## config.mk

```make
export PLATFORM = ihp-sg13g2
export DESIGN_NAME = branch_target_buffer_flat
export DESIGN_NICKNAME = d
export VERILOG_FILES = /design/src/rtl/branch_target_buffer_if.sv /design/src/rtl/branch_target_buffer.sv /design/src/flat_wrapper.sv
export SDC_FILE = /design/constraint.sdc
export NUM_CORES = 1
export LEC_CHECK = 0
export ABC_CLOCK_PERIOD_IN_PS = 5900
export BUFFER_PORTS_ARGS = -buffer_cell sg13g2_buf_4
export CORE_MARGIN = 20
export CORE_UTILIZATION = 50
export CTS_CLUSTER_SIZE = 5
export DETAILED_ROUTE_END_ITERATION = 8
export GPL_TIMING_DRIVEN = 0
export PLACE_DENSITY_LB_ADDON = 0.3
export SKIP_LAST_GASP = 1
export SYNTH_ARGS = -nofsm -noshare
export SYNTH_HDL_FRONTEND = slang
export SYNTH_SLANG_ARGS = --single-unit
```

## constraint.sdc

```tcl
create_clock -name clk -period 5.9 [get_ports clk]
set_clock_uncertainty 0.05 [all_clocks]
set_input_delay 0.59 -clock clk [delete_from_list [all_inputs] [get_ports clk]]
set_output_delay 0.59 -clock clk [all_outputs]
set_load 0.02 [all_outputs]
```

## src/rtl/branch_target_buffer_if.sv

```systemverilog
// Branch target buffer access interface.
// Groups the fetch-side lookup port, the EX-side resolution/update port and the
// whole-table invalidate control into one bundle.
//   master : fetch/EX/control side (drives keys, updates, clear; sees prediction, busy)
//   slave  : the branch target buffer itself
interface branch_target_buffer_if #(
    parameter int unsigned ADDR_WIDTH = 16
);
    logic [ADDR_WIDTH-1:0] read_key;   // fetch PC to look up
    logic [ADDR_WIDTH-1:0] read_val;   // predicted target, 0 when not predicting taken
    logic                  read_valid; // predict taken
    logic                  write;      // resolved branch update strobe
    logic [ADDR_WIDTH-1:0] write_key;  // PC of the resolved branch
    logic [ADDR_WIDTH-1:0] write_val;  // resolved target
    logic                  hit;        // 1 = resolved taken
    logic                  clear;      // start whole-table invalidate
    logic                  busy;       // invalidate sweep in progress

    modport master (
        output read_key, write, write_key, write_val, hit, clear,
        input  read_val, read_valid, busy
    );

    modport slave (
        input  read_key, write, write_key, write_val, hit, clear,
        output read_val, read_valid, busy
    );
endinterface

```

## src/rtl/branch_target_buffer.sv

```systemverilog
// Direct-mapped branch target buffer with 2-bit saturating direction counters.
// Ports:
//   clk   : system clock, rising edge
//   reset : asynchronous active-low reset
//   bus   : branch_target_buffer_if slave modport
//           read_key -> read_val/read_valid is a zero-latency combinational lookup;
//           write/write_key/write_val/hit train the table at the clock edge;
//           clear starts an ENTRIES-cycle invalidate sweep reported on busy.
module branch_target_buffer #(
    parameter int unsigned ADDR_WIDTH = 16,
    parameter int unsigned ENTRIES    = 16,
    localparam int unsigned IDX_BITS  = $clog2(ENTRIES)
) (
    input logic                    clk,
    input logic                    reset,
    branch_target_buffer_if.slave  bus
);
    localparam int unsigned TAG_W = ADDR_WIDTH - IDX_BITS;
    localparam logic [IDX_BITS-1:0] LAST_IDX = IDX_BITS'(ENTRIES - 1);

    typedef enum logic {StIdle, StClear} state_e;

    state_e               state_q, state_d;
    logic [IDX_BITS-1:0]  clr_idx_q, clr_idx_d;

    logic                 valid_q  [ENTRIES];
    logic [TAG_W-1:0]     tag_q    [ENTRIES];
    logic [ADDR_WIDTH-1:0] target_q [ENTRIES];
    logic [1:0]           ctr_q    [ENTRIES];

    // Key split
    logic [IDX_BITS-1:0] r_idx, w_idx;
    logic [TAG_W-1:0]    r_tag, w_tag;

    assign r_idx = bus.read_key[IDX_BITS-1:0];
    assign r_tag = bus.read_key[ADDR_WIDTH-1:IDX_BITS];
    assign w_idx = bus.write_key[IDX_BITS-1:0];
    assign w_tag = bus.write_key[ADDR_WIDTH-1:IDX_BITS];

    // Read path: pre-edge contents, no bypass from a same-cycle write
    logic r_match;
    assign r_match        = (state_q == StIdle) && valid_q[r_idx] && (tag_q[r_idx] == r_tag);
    assign bus.read_valid = r_match && ctr_q[r_idx][1];
    assign bus.read_val   = bus.read_valid ? target_q[r_idx] : '0;
    assign bus.busy       = (state_q == StClear);

    // Update path decode; clear in the same cycle wins over a write
    logic       upd_en;
    logic       w_match;
    logic [1:0] w_ctr;
    logic [1:0] w_ctr_inc, w_ctr_dec;

    assign upd_en    = (state_q == StIdle) && bus.write && !bus.clear;
    assign w_match   = valid_q[w_idx] && (tag_q[w_idx] == w_tag);
    assign w_ctr     = ctr_q[w_idx];
    assign w_ctr_inc = (w_ctr == 2'b11) ? 2'b11 : w_ctr + 2'b01;
    assign w_ctr_dec = (w_ctr == 2'b00) ? 2'b00 : w_ctr - 2'b01;

    // Clear FSM next state
    always_comb begin
        state_d   = state_q;
        clr_idx_d = clr_idx_q;
        unique case (state_q)
            StIdle: begin
                if (bus.clear) begin
                    state_d   = StClear;
                    clr_idx_d = '0;
                end
            end
            StClear: begin
                if (bus.clear) begin
                    clr_idx_d = '0;
                end else if (clr_idx_q == LAST_IDX) begin
                    state_d   = StIdle;
                    clr_idx_d = '0;
                end else begin
                    clr_idx_d = clr_idx_q + 1'b1;
                end
            end
            default: begin
                state_d   = StIdle;
                clr_idx_d = '0;
            end
        endcase
    end

    always_ff @(posedge clk or negedge reset) begin
        if (!reset) begin
            state_q   <= StIdle;
            clr_idx_q <= '0;
        end else begin
            state_q   <= state_d;
            clr_idx_q <= clr_idx_d;
        end
    end

    // Table storage
    always_ff @(posedge clk or negedge reset) begin
        if (!reset) begin
            for (int i = 0; i < ENTRIES; i++) begin
                valid_q[i]  <= 1'b0;
                tag_q[i]    <= '0;
                target_q[i] <= '0;
                ctr_q[i]    <= 2'b01;
            end
        end else if (state_q == StClear) begin
            // Targets are left as-is; valid=0 makes them unreachable
            valid_q[clr_idx_q] <= 1'b0;
            ctr_q[clr_idx_q]   <= 2'b01;
        end else if (upd_en) begin
            if (w_match) begin
                if (bus.hit) begin
                    ctr_q[w_idx]    <= w_ctr_inc;
                    target_q[w_idx] <= bus.write_val;
                end else begin
                    ctr_q[w_idx]    <= w_ctr_dec;
                end
            end else if (bus.hit) begin
                // Only taken branches allocate; entry starts weakly taken
                valid_q[w_idx]  <= 1'b1;
                tag_q[w_idx]    <= w_tag;
                target_q[w_idx] <= bus.write_val;
                ctr_q[w_idx]    <= 2'b10;
            end
        end
    end
endmodule

```

## src/flat_wrapper.sv

```systemverilog
// flat-port wrapper written by rule: the top's interface ports become plain ports
module branch_target_buffer_flat 
#(
    parameter int unsigned ADDR_WIDTH = 16,
    parameter int unsigned ENTRIES    = 16,
    localparam int unsigned IDX_BITS  = $clog2(ENTRIES)
)
  (clk, reset, bus_read_key, bus_write, bus_write_key, bus_write_val, bus_hit, bus_clear, bus_read_val, bus_read_valid, bus_busy);
  branch_target_buffer_if #(.ADDR_WIDTH(ADDR_WIDTH)) bus_i ();
  input logic clk;
  input logic reset;
  input wire logic [$bits(bus_i.read_key)-1:0] bus_read_key;
  input wire logic [$bits(bus_i.write)-1:0] bus_write;
  input wire logic [$bits(bus_i.write_key)-1:0] bus_write_key;
  input wire logic [$bits(bus_i.write_val)-1:0] bus_write_val;
  input wire logic [$bits(bus_i.hit)-1:0] bus_hit;
  input wire logic [$bits(bus_i.clear)-1:0] bus_clear;
  output wire logic [$bits(bus_i.read_val)-1:0] bus_read_val;
  output wire logic [$bits(bus_i.read_valid)-1:0] bus_read_valid;
  output wire logic [$bits(bus_i.busy)-1:0] bus_busy;
  assign bus_i.read_key = bus_read_key;
  assign bus_i.write = bus_write;
  assign bus_i.write_key = bus_write_key;
  assign bus_i.write_val = bus_write_val;
  assign bus_i.hit = bus_hit;
  assign bus_i.clear = bus_clear;
  assign bus_read_val = bus_i.read_val;
  assign bus_read_valid = bus_i.read_valid;
  assign bus_busy = bus_i.busy;
  branch_target_buffer #(.ADDR_WIDTH(ADDR_WIDTH), .ENTRIES(ENTRIES)) u_core (.clk(clk), .reset(reset), .bus(bus_i));
endmodule
```

## ihp-sg13g2_excerpts/config.mk

```make
# From ihp-sg13g2/config.mk (excerpt)
# The design's config.mk overrides what is set with ?=.
export DONT_USE_CELLS += \
sg13g2_lgcp_1 \
sg13g2_sighold \
sg13g2_slgcp_1 \
sg13g2_dfrbp_2
export IO_PLACER_V ?= Metal2
export IO_PLACER_H ?= Metal3
export CORE_MARGIN ?= 17.5
export PLACE_DENSITY ?= 0.65
export MIN_ROUTING_LAYER    ?= Metal2
export MAX_ROUTING_LAYER    ?= Metal5
```

## ihp-sg13g2_excerpts/tech.lef

```lef
# From ihp-sg13g2/lef/sg13g2_tech.lef (excerpt)
LAYER Metal2
  TYPE ROUTING ;
  DIRECTION VERTICAL ;
  PITCH 0.48 ;
  WIDTH 0.20 ;
END Metal2
LAYER Metal3
  TYPE ROUTING ;
  DIRECTION HORIZONTAL ;
  PITCH 0.42 ;
  WIDTH 0.20 ;
END Metal3
LAYER Metal4
  TYPE ROUTING ;
  DIRECTION VERTICAL ;
  PITCH 0.48 ;
  WIDTH 0.20 ;
END Metal4
LAYER Metal5
  TYPE ROUTING ;
  DIRECTION HORIZONTAL ;
  PITCH 0.42 ;
  WIDTH 0.20 ;
END Metal5
# From ihp-sg13g2/lef/sg13g2_stdcell.lef (excerpt)
SITE CoreSite
  CLASS CORE ;
  SIZE 0.48 BY 3.78 ;
END CoreSite
```

## ihp-sg13g2_excerpts/setRC.tcl

```tcl
# From ihp-sg13g2/setRC.tcl (excerpt)
# kohm/um and pF/um, for estimates until the routed wires are extracted.
set_layer_rc -layer Metal2 -resistance 2.53519E-03 -capacitance 1.69121E-04
set_layer_rc -layer Metal3 -resistance 1.54329E-03 -capacitance 1.82832E-04
set_layer_rc -layer Metal4 -resistance 6.31424E-04 -capacitance 1.66454E-04
set_layer_rc -layer Metal5 -resistance 6.84051E-04 -capacitance 8.57431E-05
set_wire_rc -signal -resistance 2.07259E-03 -capacitance 1.73072E-04
set_wire_rc -clock -resistance 2.48603E-03 -capacitance 1.44812E-04
```

## ihp-sg13g2_excerpts/cells.lib

```liberty
/* Excerpt of the cell library that the flow read, with its values unchanged. Cells: for some kinds
   of gate, the type with the most total area after synthesis (run 1). Some cells of the worst setup
   path after synthesis (run 1) are included. Delay tables are given for some arcs of that path.
   Further tables are examples, with their first few index points only. Everything else is left out.
   */
/* ihp-sg13g2/lib/sg13g2_stdcell_typ_1p20V_25C.lib */
library (sg13g2_stdcell_typ_1p20V_25C) {
  delay_model : table_lookup;
  capacitive_load_unit (1,pf);
  leakage_power_unit : "1pW";
  time_unit : "1ns";
  voltage_unit : "1V";
  input_threshold_pct_fall : 50;
  input_threshold_pct_rise : 50;
  nom_temperature : 25;
  nom_voltage : 1.2;
  output_threshold_pct_fall : 50;
  output_threshold_pct_rise : 50;
  slew_lower_threshold_pct_fall : 20;
  slew_lower_threshold_pct_rise : 20;
  slew_upper_threshold_pct_fall : 80;
  slew_upper_threshold_pct_rise : 80;
  operating_conditions (sg13g2_stdcell_typ_1p20V_25C) {
    process : 1;
    temperature : 25;
    voltage : 1.2;
  }
  power_lut_template (POWER_7x7ds1) {
    variable_1 : input_transition_time;
    variable_2 : total_output_net_capacitance;
  }
  lu_table_template (TIMING_DELAY_7x7ds1) {
    variable_1 : input_net_transition;
    variable_2 : total_output_net_capacitance;
  }
  power_lut_template (passive_POWER_7x1ds1) {
    variable_1 : input_transition_time;
  }
  cell (sg13g2_buf_8) {
    area : 23.5872;
    cell_leakage_power : 692.69;
    pin (X) {
      direction : "output";
      function : "A";
    }
    pin (A) {
      direction : "input";
      capacitance : 0.00856578;
    }
  }
  cell (sg13g2_dfrbpq_1) {
    area : 48.9888;
    cell_leakage_power : 510.516;
    pin (Q) {
      direction : "output";
      function : "IQ";
    }
    pin (CLK) {
      direction : "input";
      capacitance : 0.00276968;
      internal_power () {
        rise_power (passive_POWER_7x1ds1) {
          index_1 ("0.0186, 0.0966, 0.174");
          values ( \
            "0.0110468, 0.0106605, 0.0106869" \
          );
        }
      }
    }
    pin (D) {
      direction : "input";
      capacitance : 0.00141962;
    }
    pin (RESET_B) {
      direction : "input";
      capacitance : 0.00508666;
    }
    ff (IQ,IQN) {
      clear : "RESET_B'";
      clocked_on : "CLK";
      next_state : "D";
    }
  }
  cell (sg13g2_mux2_1) {
    area : 18.144;
    cell_leakage_power : 246.339;
    pin (X) {
      direction : "output";
      function : "(!S*A0)+(S*A1)";
      internal_power () {
        related_pin : "S";
        rise_power (POWER_7x7ds1) {
          index_1 ("0.0186, 0.0966, 0.174");
          index_2 ("0.001, 0.0234, 0.039");
          values ( \
            "0.00907677, 0.00945737, 0.00948487", \
            "0.00898543, 0.00934673, 0.00940513", \
            "0.00895423, 0.00924473, 0.00930633" \
          );
        }
      }
    }
    pin (A0) {
      direction : "input";
      capacitance : 0.00278055;
    }
    pin (A1) {
      direction : "input";
      capacitance : 0.00288461;
    }
    pin (S) {
      direction : "input";
      capacitance : 0.00505031;
    }
  }
  cell (sg13g2_nand2_1) {
    area : 7.2576;
    cell_leakage_power : 81.2456;
    pin (Y) {
      direction : "output";
      function : "!(A*B)";
    }
    pin (A) {
      direction : "input";
      capacitance : 0.00288593;
    }
    pin (B) {
      direction : "input";
      capacitance : 0.00297812;
    }
  }
  cell (sg13g2_nand3_1) {
    area : 9.072;
    pin (Y) {
      direction : "output";
      function : "!(A*B*C)";
      timing () {
        related_pin : "A";
        timing_sense : negative_unate;
        timing_type : combinational;
        cell_fall (TIMING_DELAY_7x7ds1) {
          index_1 ("0.0186, 0.0966, 0.174, 0.3294, 0.6408, 1.263, 2.5074");
          index_2 ("0.001, 0.0234, 0.039, 0.0648, 0.108, 0.18, 0.3");
          values ( \
            "0.0439296, 0.180243, 0.273306, 0.426913, 0.684112, 1.11264, 1.82685", \
            "0.0694206, 0.217081, 0.310674, 0.464647, 0.722055, 1.15111, 1.86538", \
            "0.0856332, 0.252329, 0.347774, 0.502035, 0.759518, 1.18809, 1.90242", \
            "0.108146, 0.311207, 0.416124, 0.575859, 0.834069, 1.2623, 1.97746", \
            "0.140848, 0.401689, 0.527262, 0.708536, 0.98259, 1.41476, 2.12781", \
            "0.187646, 0.531913, 0.692326, 0.915855, 1.23504, 1.70455, 2.43509", \
            "0.254861, 0.712685, 0.926169, 1.21319, 1.61689, 2.17871, 2.99382" \
          );
        }
      }
    }
    pin (A) {
      direction : "input";
      capacitance : 0.00287977;
    }
    pin (B) {
      direction : "input";
      capacitance : 0.00300949;
    }
    pin (C) {
      direction : "input";
      capacitance : 0.00297917;
    }
  }
  cell (sg13g2_nor2b_1) {
    area : 9.072;
    pin (Y) {
      direction : "output";
      function : "!(A+!B_N)";
      timing () {
        related_pin : "A";
        timing_sense : negative_unate;
        timing_type : combinational;
        cell_rise (TIMING_DELAY_7x7ds1) {
          index_1 ("0.0186, 0.0966, 0.174, 0.3294, 0.6408, 1.263, 2.5074");
          index_2 ("0.001, 0.0234, 0.039, 0.0648, 0.108, 0.18, 0.3");
          values ( \
            "0.035322, 0.168088, 0.258256, 0.406608, 0.655046, 1.06863, 1.75833", \
            "0.0582541, 0.20336, 0.293643, 0.442558, 0.691437, 1.1055, 1.79641", \
            "0.0706163, 0.236802, 0.328509, 0.477004, 0.725775, 1.13966, 1.83025", \
            "0.0874777, 0.29499, 0.396034, 0.549591, 0.798989, 1.21307, 1.90281", \
            "0.110197, 0.382883, 0.507566, 0.682776, 0.945476, 1.363, 2.05223", \
            "0.139934, 0.503086, 0.664438, 0.88547, 1.19399, 1.64713, 2.34657", \
            "0.178388, 0.659803, 0.878622, 1.17002, 1.56731, 2.11396, 2.89765" \
          );
        }
      }
    }
    pin (A) {
      direction : "input";
      capacitance : 0.00292348;
    }
    pin (B_N) {
      direction : "input";
      capacitance : 0.00226593;
    }
  }
}
```

### The excerpt's cells in the synthesized netlist (run 1)

Cells by type:

| cell | count | area (µm²) |
|---|---|---|
| dfrbpq_1 | 501 | 24543.4 |
| mux2_1 | 459 | 8328.1 |
| buf_8 | 40 | 943.5 |
| nand2_1 | 121 | 878.2 |
| nand3_1 | 31 | 281.2 |
| nor2b_1 | 29 | 263.1 |
| types not in the excerpt (32) | 657 | 12210.5 |
| all cells | 1838 | 47448.0 |

### Cell delays on the worst setup path before layout (run 1)

No wires, ideal clock.

| launch | value |
|---|---|
| path type | input to output |
| input arrival | 0.5900 ns |

Arcs:

| cell | pins | edge in and out | slew at the input (ns) | fanout | load (pF) | cell delay (ns) | output arrival (ns) |
|---|---|---|---|---|---|---|---|
| buf_4 | A -> X | rise -> rise | 0.0000 | 5 | 0.0372 | 0.0904 | 0.6804 |
| buf_4 | A -> X | rise -> rise | 0.0529 | 10 | 0.0852 | 0.1584 | 0.8388 |
| buf_2 | A -> X | rise -> rise | 0.0993 | 10 | 0.0983 | 0.2376 | 1.0764 |
| mux4_1 | S0 -> X | rise -> fall | 0.2082 | 1 | 0.0027 | 0.2741 | 1.3506 |
| mux4_1 | A0 -> X | fall -> fall | 0.0404 | 1 | 0.0050 | 0.1834 | 1.5339 |
| xor2_1 | B -> X | fall -> fall | 0.0454 | 1 | 0.0030 | 0.0971 | 1.6310 |
| nor4_1 | C -> Y | fall -> rise | 0.0436 | 1 | 0.0029 | 0.1282 | 1.7592 |
| nand3_1 | A -> Y | rise -> fall | 0.1163 | 1 | 0.0026 | 0.0843 | 1.8434 |
| buf_2 | A -> X | fall -> fall | 0.0633 | 8 | 0.0222 | 0.1106 | 1.9541 |
| buf_1 | A -> X | fall -> fall | 0.0474 | 10 | 0.0285 | 0.1319 | 2.0860 |
| nor2b_1 | A -> Y | fall -> rise | 0.0951 | 1 | 0.0200 | 0.1807 | 2.2666 |

| at the end point | value |
|---|---|
| arrival time | 2.2666 ns |
| data required time | 5.2600 ns |
| setup slack | 2.9934 ns |

==> impl_results.md, run 1 <==
* Number of H-tree levels at 4
* Normalized max-slew margin at 77.0%
* XOR/XNOR Fraction of Synth Area at 1.01%
* First-pass GRT wire length at 158000 um
* Maximum number of pins on one net before global-route repair at 17
* GPL Wtd Cong at 0.489
* # resized after CTS at 0
* Cell with the most instances after synthesis: dfrbpq_1
* Clk buf depth at 3
* Reg clk slew, reported paths at 0.02 ns
* Overall routing resource usage at 11.8%
* Crit path DAT at 4.11 ns
* YS warnings at 1
* Root buf cell: buf_16
* Core area at 0.0930 mm2
* N_diodes at 0
* Mean Syn Cell Area at 25.8 um2
* Share of cells above drive strength 1 at 13.1%
* Cell area after synthesis at 0.0474 mm2
* Post-synthesis compound-gate area fraction at 2.20%
* Crit path kind: in2out
* Ys flop type: dfrbpq_1
* Die X at 348 um
* Final Cycle Share at 80.4%
* Initial antenna violation count at 0
* Final setup violation count at 0
* First DRT Iteration DRCs at 1127
* Largest cells by area after synthesis: dfrbpq_1 52%, mux2_1 18%, mux4_1 16%
* Final worst setup slack at 1.15 ns
* TritonRoute pass-1 iters at 5
* Initial core utilization at 51.0%
* Largest family of logic cells by synthesized area: multiplexers
* Run status: finished with violations
* Sequential-to-total area share from yosys stat at 51.7%
* Ports at 71
* Routed via count at 17.3k
* Area growth, synth to finish at 16.9%
* Nets at 2272
* TritonCTS clock tree: built
* Vias in the first global route at 18.3k
* WP data required at 5.26 ns
* Fin. Hold Viols at 0
* Post-synth cell types at 38
* Sink Count at 501
* Die area at 0.121 mm2
* Mux share of post-synthesis cell area at 33.8%
* Total wire length at 111000 um
* Minimum clock period at 4.75 ns
* Drt drc at 0
* # Post-CTS Setup Buffers at 0
* Smallest hold slack at 0.246 ns
* Fmax at 0.211 GHz
* Dpl ws at 1.11 ns
* Max-capacitance violation count at 0
* Total gr overflow at 0
* Net count after synthesis at 1891
* IO buf count at 32
* Worst slew pin tran at 0.577 ns
* Synth Register Bits at 501
* Yosys top cell by area: dfrbpq_1
* PwrDens at 173 mW/mm2
* WL per Instance at 49.9 um
* Die H at 348 um
* Pins Over Slew Limit at 0
* Critical Path End Type: primary output
* Hold Buf Count CTS at 0
* Simple-gate share of the synthesized area at 5.24%
* Failing checks: max-fanout violations
* Number of antenna-violating nets in the routed design at 0
* CTS buffer count at 118
* N_taps at 0
* Cells after Synth at 1838
* Max-fanout violation count at 1
* Worst-Skew Late Latency at 0.35 ns
* P_leak at 2850 nW
* Worst Hold Class: reg2reg
* RSZ-0062 raised after global routing: false
* Overall Power at 9.58 mW
* CP Launch Type: primary input
* Top-area cell type share of the netlist area at 51.7%
* Worst vdd ir at 5.69 mV
* Fin Setup TNS at 0 ns
* Critical path peak fanout at 8
* Core Rows at 80
* Leading cell types by count after synthesis: 501 x dfrbpq_1, 459 x mux2_1, 202 x mux4_1
* Final core utilization at 59.6%
* Via density at 7.75
* Placed wire-length estimate at 82800 um
==> power breakdown <==
group | total, mW | switching [mW] | internal, mW
Clock | 4.45 | 1.28 | 3.17
Combinational | 0.455 | 0.222 | 0.233
Sequential | 4.67 | 0.0215 | 4.65
==> cells in the final DEF, fill, tap and decap left out, types with 9 or more instances in the layout <==
master      n
o21ai_1    59
and2_1     10
nand4_1     9
or2_1      11
nor2_1     31
buf_2      51
mux2_1    459
buf_4      51
buf_8      41
a21oi_1    27
nor2b_1    29
buf_16    136
xnor2_1    19
buf_1     328
nand2b_1   12
inv_1      26
xor2_1     14
mux4_1    202
a22oi_1    10
nand2_1   121
nand3_1    31
nor3_1     11
dfrbpq_1  501
==> final timing paths <==
check,cells after the start,slack [ns],start,end
setup / recovery,15,1.15,bus_read_key[2],bus_read_val[14]
hold / removal,2,0.25,u_core.tag_q[23],u_core.tag_q[23]
setup reg to reg,14,2.88,u_core.tag_q[11],u_core.tag_q[87]
hold reg to reg,2,0.25,u_core.tag_q[23],u_core.tag_q[23]
max in group asynchronous,8,3.70,reset,u_core.target_q[129]
min in group asynchronous,4,1.00,reset,u_core.target_q[204]
==> metal layers <==
layer   GRT usage [%]  wire length [um]  vias to the layer above
Metal5         0.0728               439                        -
Metal4          0.469              4050                       33
Metal3           20.6             53700                      572
Metal2           26.6             53100                     8523
Metal1              -                 -                     8154
==> area by class of cell <==
class,instances,area (um2)
plain buffers,216,2720
repair buffers,261,2130
clock inverters,1,5.44
multi-input cells,1094,20000
inverters,27,154
flip-flops and latches,501,24500
fillers,4208,37600
clock buffers,130,5880
==> flip-flops by register name, indices dropped and copies added (netlist names) <==
signal / count
u_core.target_q: 256
u_core.bus.busy: 1
u_core.clr_idx_q: 4
u_core.valid_q: 16
u_core.tag_q: 192
u_core.ctr_q: 32
==> through the flow <==
step,cell area [um2],std cells
5_1_grt,55500,2230
4_1_cts,55500,2230
2_1_floorplan,47400,1838
3_5_place_dp,49600,2099
3_3_place_gp,47900,1870
6_report,55500,2230
==> logic make-up after synthesis <==
group / after synthesis
buffers and inverters: 243
flip-flops: 501
AO/OA/AOI/OAI: 107
XOR/XNOR: 33
AND/OR/NAND/NOR: 293
multiplexers: 661
==> critical path, cell delays in order <==
cell     delay, ns
buf_4         0.11
buf_4         0.14
buf_1         0.40
buf_2         0.27
buf_1         0.45
mux4_1        0.34
mux4_1        0.23
xor2_1        0.12
nor4_1        0.18
nand3_1       0.31
buf_2         0.21
buf_1         0.15
buf_1         0.23
nor2b_1       0.20
buf_4         0.17
No activity file was read; power rests on OpenSTA's default activity.
==> run 2: changes to the inputs <==
--- a/config.mk
+++ b/config.mk
@@ -5,7 +5,7 @@
 export SDC_FILE = /design/constraint.sdc
 export NUM_CORES = 1
 export LEC_CHECK = 0
-export ABC_CLOCK_PERIOD_IN_PS = 5900
+export ABC_CLOCK_PERIOD_IN_PS = 4050
 export BUFFER_PORTS_ARGS = -buffer_cell sg13g2_buf_4
 export CORE_MARGIN = 20
 export CORE_UTILIZATION = 50
==> constraint.sdc (replaced) <==
create_clock -name clk -period 4.05 [get_ports clk]
set_clock_uncertainty 0.05 [all_clocks]
set_input_delay 0.405 -clock clk [delete_from_list [all_inputs] [get_ports clk]]
set_output_delay 0.405 -clock clk [all_outputs]
set_load 0.02 [all_outputs]
==> impl_results.md, run 2 (synthesis results as in run 1) <==
* Run status: finished with violations
* Filler cells at 4211
* Pins Over Slew Limit at 0
* Worst Hold Class: in2reg
* Share of cells above drive strength 1 at 13.6%
* Root buf cell: buf_16
* Smallest hold slack at 0.210 ns
* Dpl ws at -0.535 ns
* GPL Wtd Cong at 0.489
* Max FFs per register at 256
* Vias in the first global route at 18.3k
* N_diodes at 0
* TritonRoute pass-1 iters at 6
* Final Cycle Share at 96.5%
* Placed wire-length estimate at 82800 um
* Commonest non-fill, non-tap cell in the layout: dfrbpq_1
* CP Launch Type: primary input
* Initial antenna violation count at 0
* PwrDens at 252 mW/mm2
* Critical path peak fanout at 8
* Nets at 2272
* TritonCTS clock tree: built
* Total gr overflow at 0
* Final core utilization at 59.6%
* Fin area at 0.0555 mm2
* Reg clk slew, reported paths at 0.02 ns
* Fin. Hold Viols at 0
* N_taps at 0
* Crit path kind: in2out
* P_leak at 2840 nW
* Via density at 7.73
* Max-fanout violation count at 1
* Sink Count at 501
* Worst-Skew Late Latency at 0.35 ns
* Worst slew pin tran at 0.573 ns
* Maximum number of pins on one net before global-route repair at 17
* Crit path DAT at 3.45 ns
* RSZ-0062 raised after global routing: true
* Total wire length at 111000 um
* Final setup violation count at 0
* Critical Path End Type: primary output
* Die H at 348 um
* Drt drc at 0
* # Post-CTS Setup Buffers at 0
* WP data required at 3.60 ns
* Most frequent cells in the layout: 501 x dfrbpq_1, 459 x mux2_1, 318 x buf_1
* WL per Instance at 49.9 um
* Overall routing resource usage at 11.8%
* Routed via count at 17.2k
* Clk buf depth at 3
* Core area at 0.0930 mm2
* First DRT Iteration DRCs at 1106
* Initial core utilization at 51.0%
* Final worst setup slack at 0.143 ns
* DP Area at 0.0496 mm2
* Die X at 348 um
* Normalized max-slew margin at 77.2%
* Fmax at 0.256 GHz
* Max-capacitance violation count at 0
* Overall Power at 14.0 mW
* Die area at 0.121 mm2
* First-pass GRT wire length at 158000 um
* Minimum clock period at 3.91 ns
* Area growth, synth to finish at 16.9%
* Worst vdd ir at 8.27 mV
* IO buf count at 32
* Number of H-tree levels at 4
* Biggest regs: u_core.target_q: 256 flops, u_core.tag_q: 192 flops, u_core.ctr_q: 32 flops
* Ports at 71
* Number of antenna-violating nets in the routed design at 0
* Failing checks: max-fanout violations
* Largest reg by FF count: u_core.target_q
* CTS buffer count at 118
* Core Rows at 80
run 2: through the flow:
step           setup TNS, ns  std cells
6_report                   0       2230
5_1_grt              -0.0667       2230
4_1_cts              -0.0464       2230
3_5_place_dp          -52.53       2099
3_3_place_gp               0       1870
2_1_floorplan              0       1838
run 2: layer usage:
layer	routed length (um)	track usage [%]	vias up	share of wire (%)
Metal1	-	-	8152	-
Metal2	53200	26.6	8533	48
Metal3	53800	20.6	539	48
Metal4	4020	0.469	22	3.6
Metal5	363	0.0728	-	0.33
run 2: critical path, stage by stage:
cell	delay [ns]
buf_1	0.11
buf_4	0.14
buf_2	0.20
buf_2	0.15
buf_2	0.22
mux4_1	0.28
xnor2_1	0.18
nand4_1	0.26
nor4_1	0.24
nand3_1	0.31
buf_2	0.21
buf_1	0.15
buf_1	0.22
nor2b_1	0.20
buf_4	0.16
run 2: timing repair:
action / CTS / global route
hold buffers: 0 / 0
endpoints found under the setup margin: 37 / 32
resized for setup: 5 / 6
pin swaps: 0 / 1
endpoints found under the hold margin: 0 / 0
run 2: path summary, 6_finish.rpt:
kind | from | to | slack [ns] | cells past startpoint
worst max-delay path | bus_read_key[0] | bus_read_val[14] | 0.14 | 15
worst min-delay path | bus_clear | u_core.clr_idx_q[0] | 0.21 | 2
worst max register to register | u_core.tag_q[11] | u_core.tag_q[87] | 1.04 | 14
worst min register to register | u_core.tag_q[23] | u_core.tag_q[23] | 0.25 | 2
max in group asynchronous | reset | u_core.target_q[129] | 2.05 | 8
min in group asynchronous | reset | u_core.target_q[204] | 0.80 | 4
run 2: area by class of cell:
class | count | area [um2] | area share [%]
Sequential cell | 501 | 24500 | 44.2
Multi-Input combinational cell | 1094 | 20000 | 36.1
Clock buffer | 130 | 5880 | 10.6
Buffer | 216 | 2720 | 4.90
Timing Repair Buffer | 261 | 2150 | 3.88
Inverter | 27 | 154 | 0.278
Clock inverter | 1 | 5.44 | 0.00981
run 2: report_power, final:
| part | internal (mW) | total [mW] | switching, mW |
|---|---|---|---|
| logic | 0.339 | 0.662 | 0.323 |
| clock network | 4.62 | 6.49 | 1.87 |
| registers | 6.77 | 6.80 | 0.0312 |
==> run 3: changes to the inputs <==
--- a/config.mk
+++ b/config.mk
@@ -9,6 +9,7 @@
 export BUFFER_PORTS_ARGS = -buffer_cell sg13g2_buf_4
 export CORE_MARGIN = 20
 export CORE_UTILIZATION = 50
+export CTS_BUF_LIST = sg13g2_buf_8
 export CTS_CLUSTER_SIZE = 5
 export DETAILED_ROUTE_END_ITERATION = 8
 export GPL_TIMING_DRIVEN = 0
==> impl_results.md, run 3 (synthesis results as in run 1) <==
* First-pass GRT wire length at 156000 um
* Crit path kind: in2reg
* Via density at 7.67
* Crit path DAT at 4.20 ns
* Initial core utilization at 51.0%
* Critical path peak fanout at 8
* WP data required at 4.26 ns
* Worst Hold Path EP: u_core.clr_idx_q[0]
* Vias in the first global route at 18.2k
* Worst Hold Class: in2reg
* Die X at 348 um
* Most frequent cells in the layout: 501 x dfrbpq_1, 459 x mux2_1, 318 x buf_1
* Max-fanout violation count at 1
* Fin Setup TNS at 0 ns
* P_leak at 2920 nW
* Worst Reg-to-Reg Cells at 14
* Critical Path End Type: flip-flop
* Clk buf depth at 3
* Max FFs per register at 256
* Fmax at 0.251 GHz
* Core area at 0.0930 mm2
* Final setup violation count at 0
* TritonCTS clock tree: built
* Total gr overflow at 0
* Flop-to-flop setup slack at 1.09 ns
* Worst vdd ir at 3.11 mV
* Die area at 0.121 mm2
* Normalized max-slew margin at 76.8%
* Reg2reg end: u_core.tag_q[63]
* Share of cells above drive strength 1 at 13.6%
* N_taps at 0
* CP Launch Type: primary input
* Drt drc at 0
* Final core utilization at 56.6%
* Failing checks: max-fanout violations
* N_diodes at 0
* Metal2 WL at 51500 um
* Total wire length at 110000 um
* Worst slew pin tran at 0.581 ns
* Fin. Hold Viols at 0
* Area growth, synth to finish at 11.0%
* Routed via count at 17.1k
* Metal4 WL post-DR at 4120 um
* Initial antenna violation count at 0
* # Post-CTS Setup Buffers at 0
* TritonRoute pass-1 iters at 5
* Overall Power at 11.2 mW
* Filler cells at 4474
* # placed instances at 2099
* Commonest non-fill, non-tap cell in the layout: dfrbpq_1
* GPL Wtd Cong at 0.489
* Maximum number of pins on one net before global-route repair at 17
* Hold path start: bus_clear
* Number of H-tree levels at 4
* Reg-to-Reg Start: u_core.tag_q[11]
* CTS buffer count at 118
* Dpl ws at -0.535 ns
* Non-filler cells, final at 2230
* Run status: finished with violations
* Pins Over Slew Limit at 0
* Final worst setup slack at 0.0620 ns
* Nets at 2272
* WL per Instance at 49.2 um
* Minimum clock period at 3.99 ns
* Root buf cell: buf_8
* RSZ-0062 raised after global routing: false
* Max-capacitance violation count at 0
* IO buf count at 32
* Largest reg by FF count: u_core.target_q
* PwrDens at 214 mW/mm2
* Worst-Skew Late Latency at 0.39 ns
* Ports at 71
* Die H at 348 um
* Reg clk slew, reported paths at 0.03 ns
* Number of antenna-violating nets in the routed design at 0
* Metal3 WL at 53800 um
* Top layer used by detailed routing: Metal5
* Final Cycle Share at 98.5%
* Sink Count at 501
* Core Rows at 80
* Hold Path Depth at 2
* Overall routing resource usage at 11.6%
* Biggest regs: u_core.target_q: 256 flops, u_core.tag_q: 192 flops, u_core.ctr_q: 32 flops
* First DRT Iteration DRCs at 1035
* Hold Buf Count CTS at 0
* Placed wire-length estimate at 82800 um
## run 3: worst max-delay path, stage by stage
cell     delay, ns
buf_16        0.06
buf_16        0.07
buf_2         0.24
buf_16        0.14
buf_1         0.38
buf_8         0.19
buf_1         0.35
mux4_1        0.34
mux4_1        0.19
xnor2_1       0.22
nand4_1       0.28
buf_4         0.16
buf_8         0.08
buf_1         0.16
nand2_2       0.08
buf_8         0.11
buf_8         0.08
buf_1         0.37
mux2_1        0.27
## run 3: report_power, final
group | internal, mW | total (mW) | switching [mW]
Sequential | 6.76 | 6.79 | 0.0311
Combinational | 0.339 | 0.660 | 0.321
Clock | 2.34 | 3.79 | 1.45
## run 3: area by class of cell
cell class / instances / area, um2 / area share [%]
plain buffers: 216 / 2720 / 5.16
multi-input cells: 1094 / 20000 / 38.0
inverters: 27 / 154 / 0.293
repair buffers: 261 / 2150 / 4.08
flip-flops and latches: 501 / 24500 / 46.6
clock inverters: 1 / 5.44 / 0.0103
clock buffers: 130 / 3070 / 5.82
## run 3: worst max-delay path by stage
stage | start | end
global placement | reset | u_core.target_q[135]
global route | bus_read_key[0] | bus_read_val[12]
CTS | bus_read_key[0] | bus_read_val[14]
floorplan | bus_read_key[2] | bus_read_val[10]
finish | bus_write_key[0] | u_core.tag_q[63]
detailed placement | bus_write_key[0] | u_core.tag_q[93]
## run 3: timing repair
action / in CTS / in global routing
setup endpoints to repair: 23 / 15
pin swaps: 0 / 1
resized for setup: 5 / 7
## run 3: metal layers
metal	GRT usage, %	vias up
Metal5	0.0224	-
Metal4	0.389	20
Metal3	20.8	550
Metal2	25.7	8384
Metal1	-	8145
## run 3: metrics by stage
step	hold WS [ns]	cell area, um2
after floorplan	0.216	47400
after CTS	0.126	52700
after detailed placement	0.244	49600
after global placement	0.234	47900
after global routing	0.0872	52700
final	0.170	52700
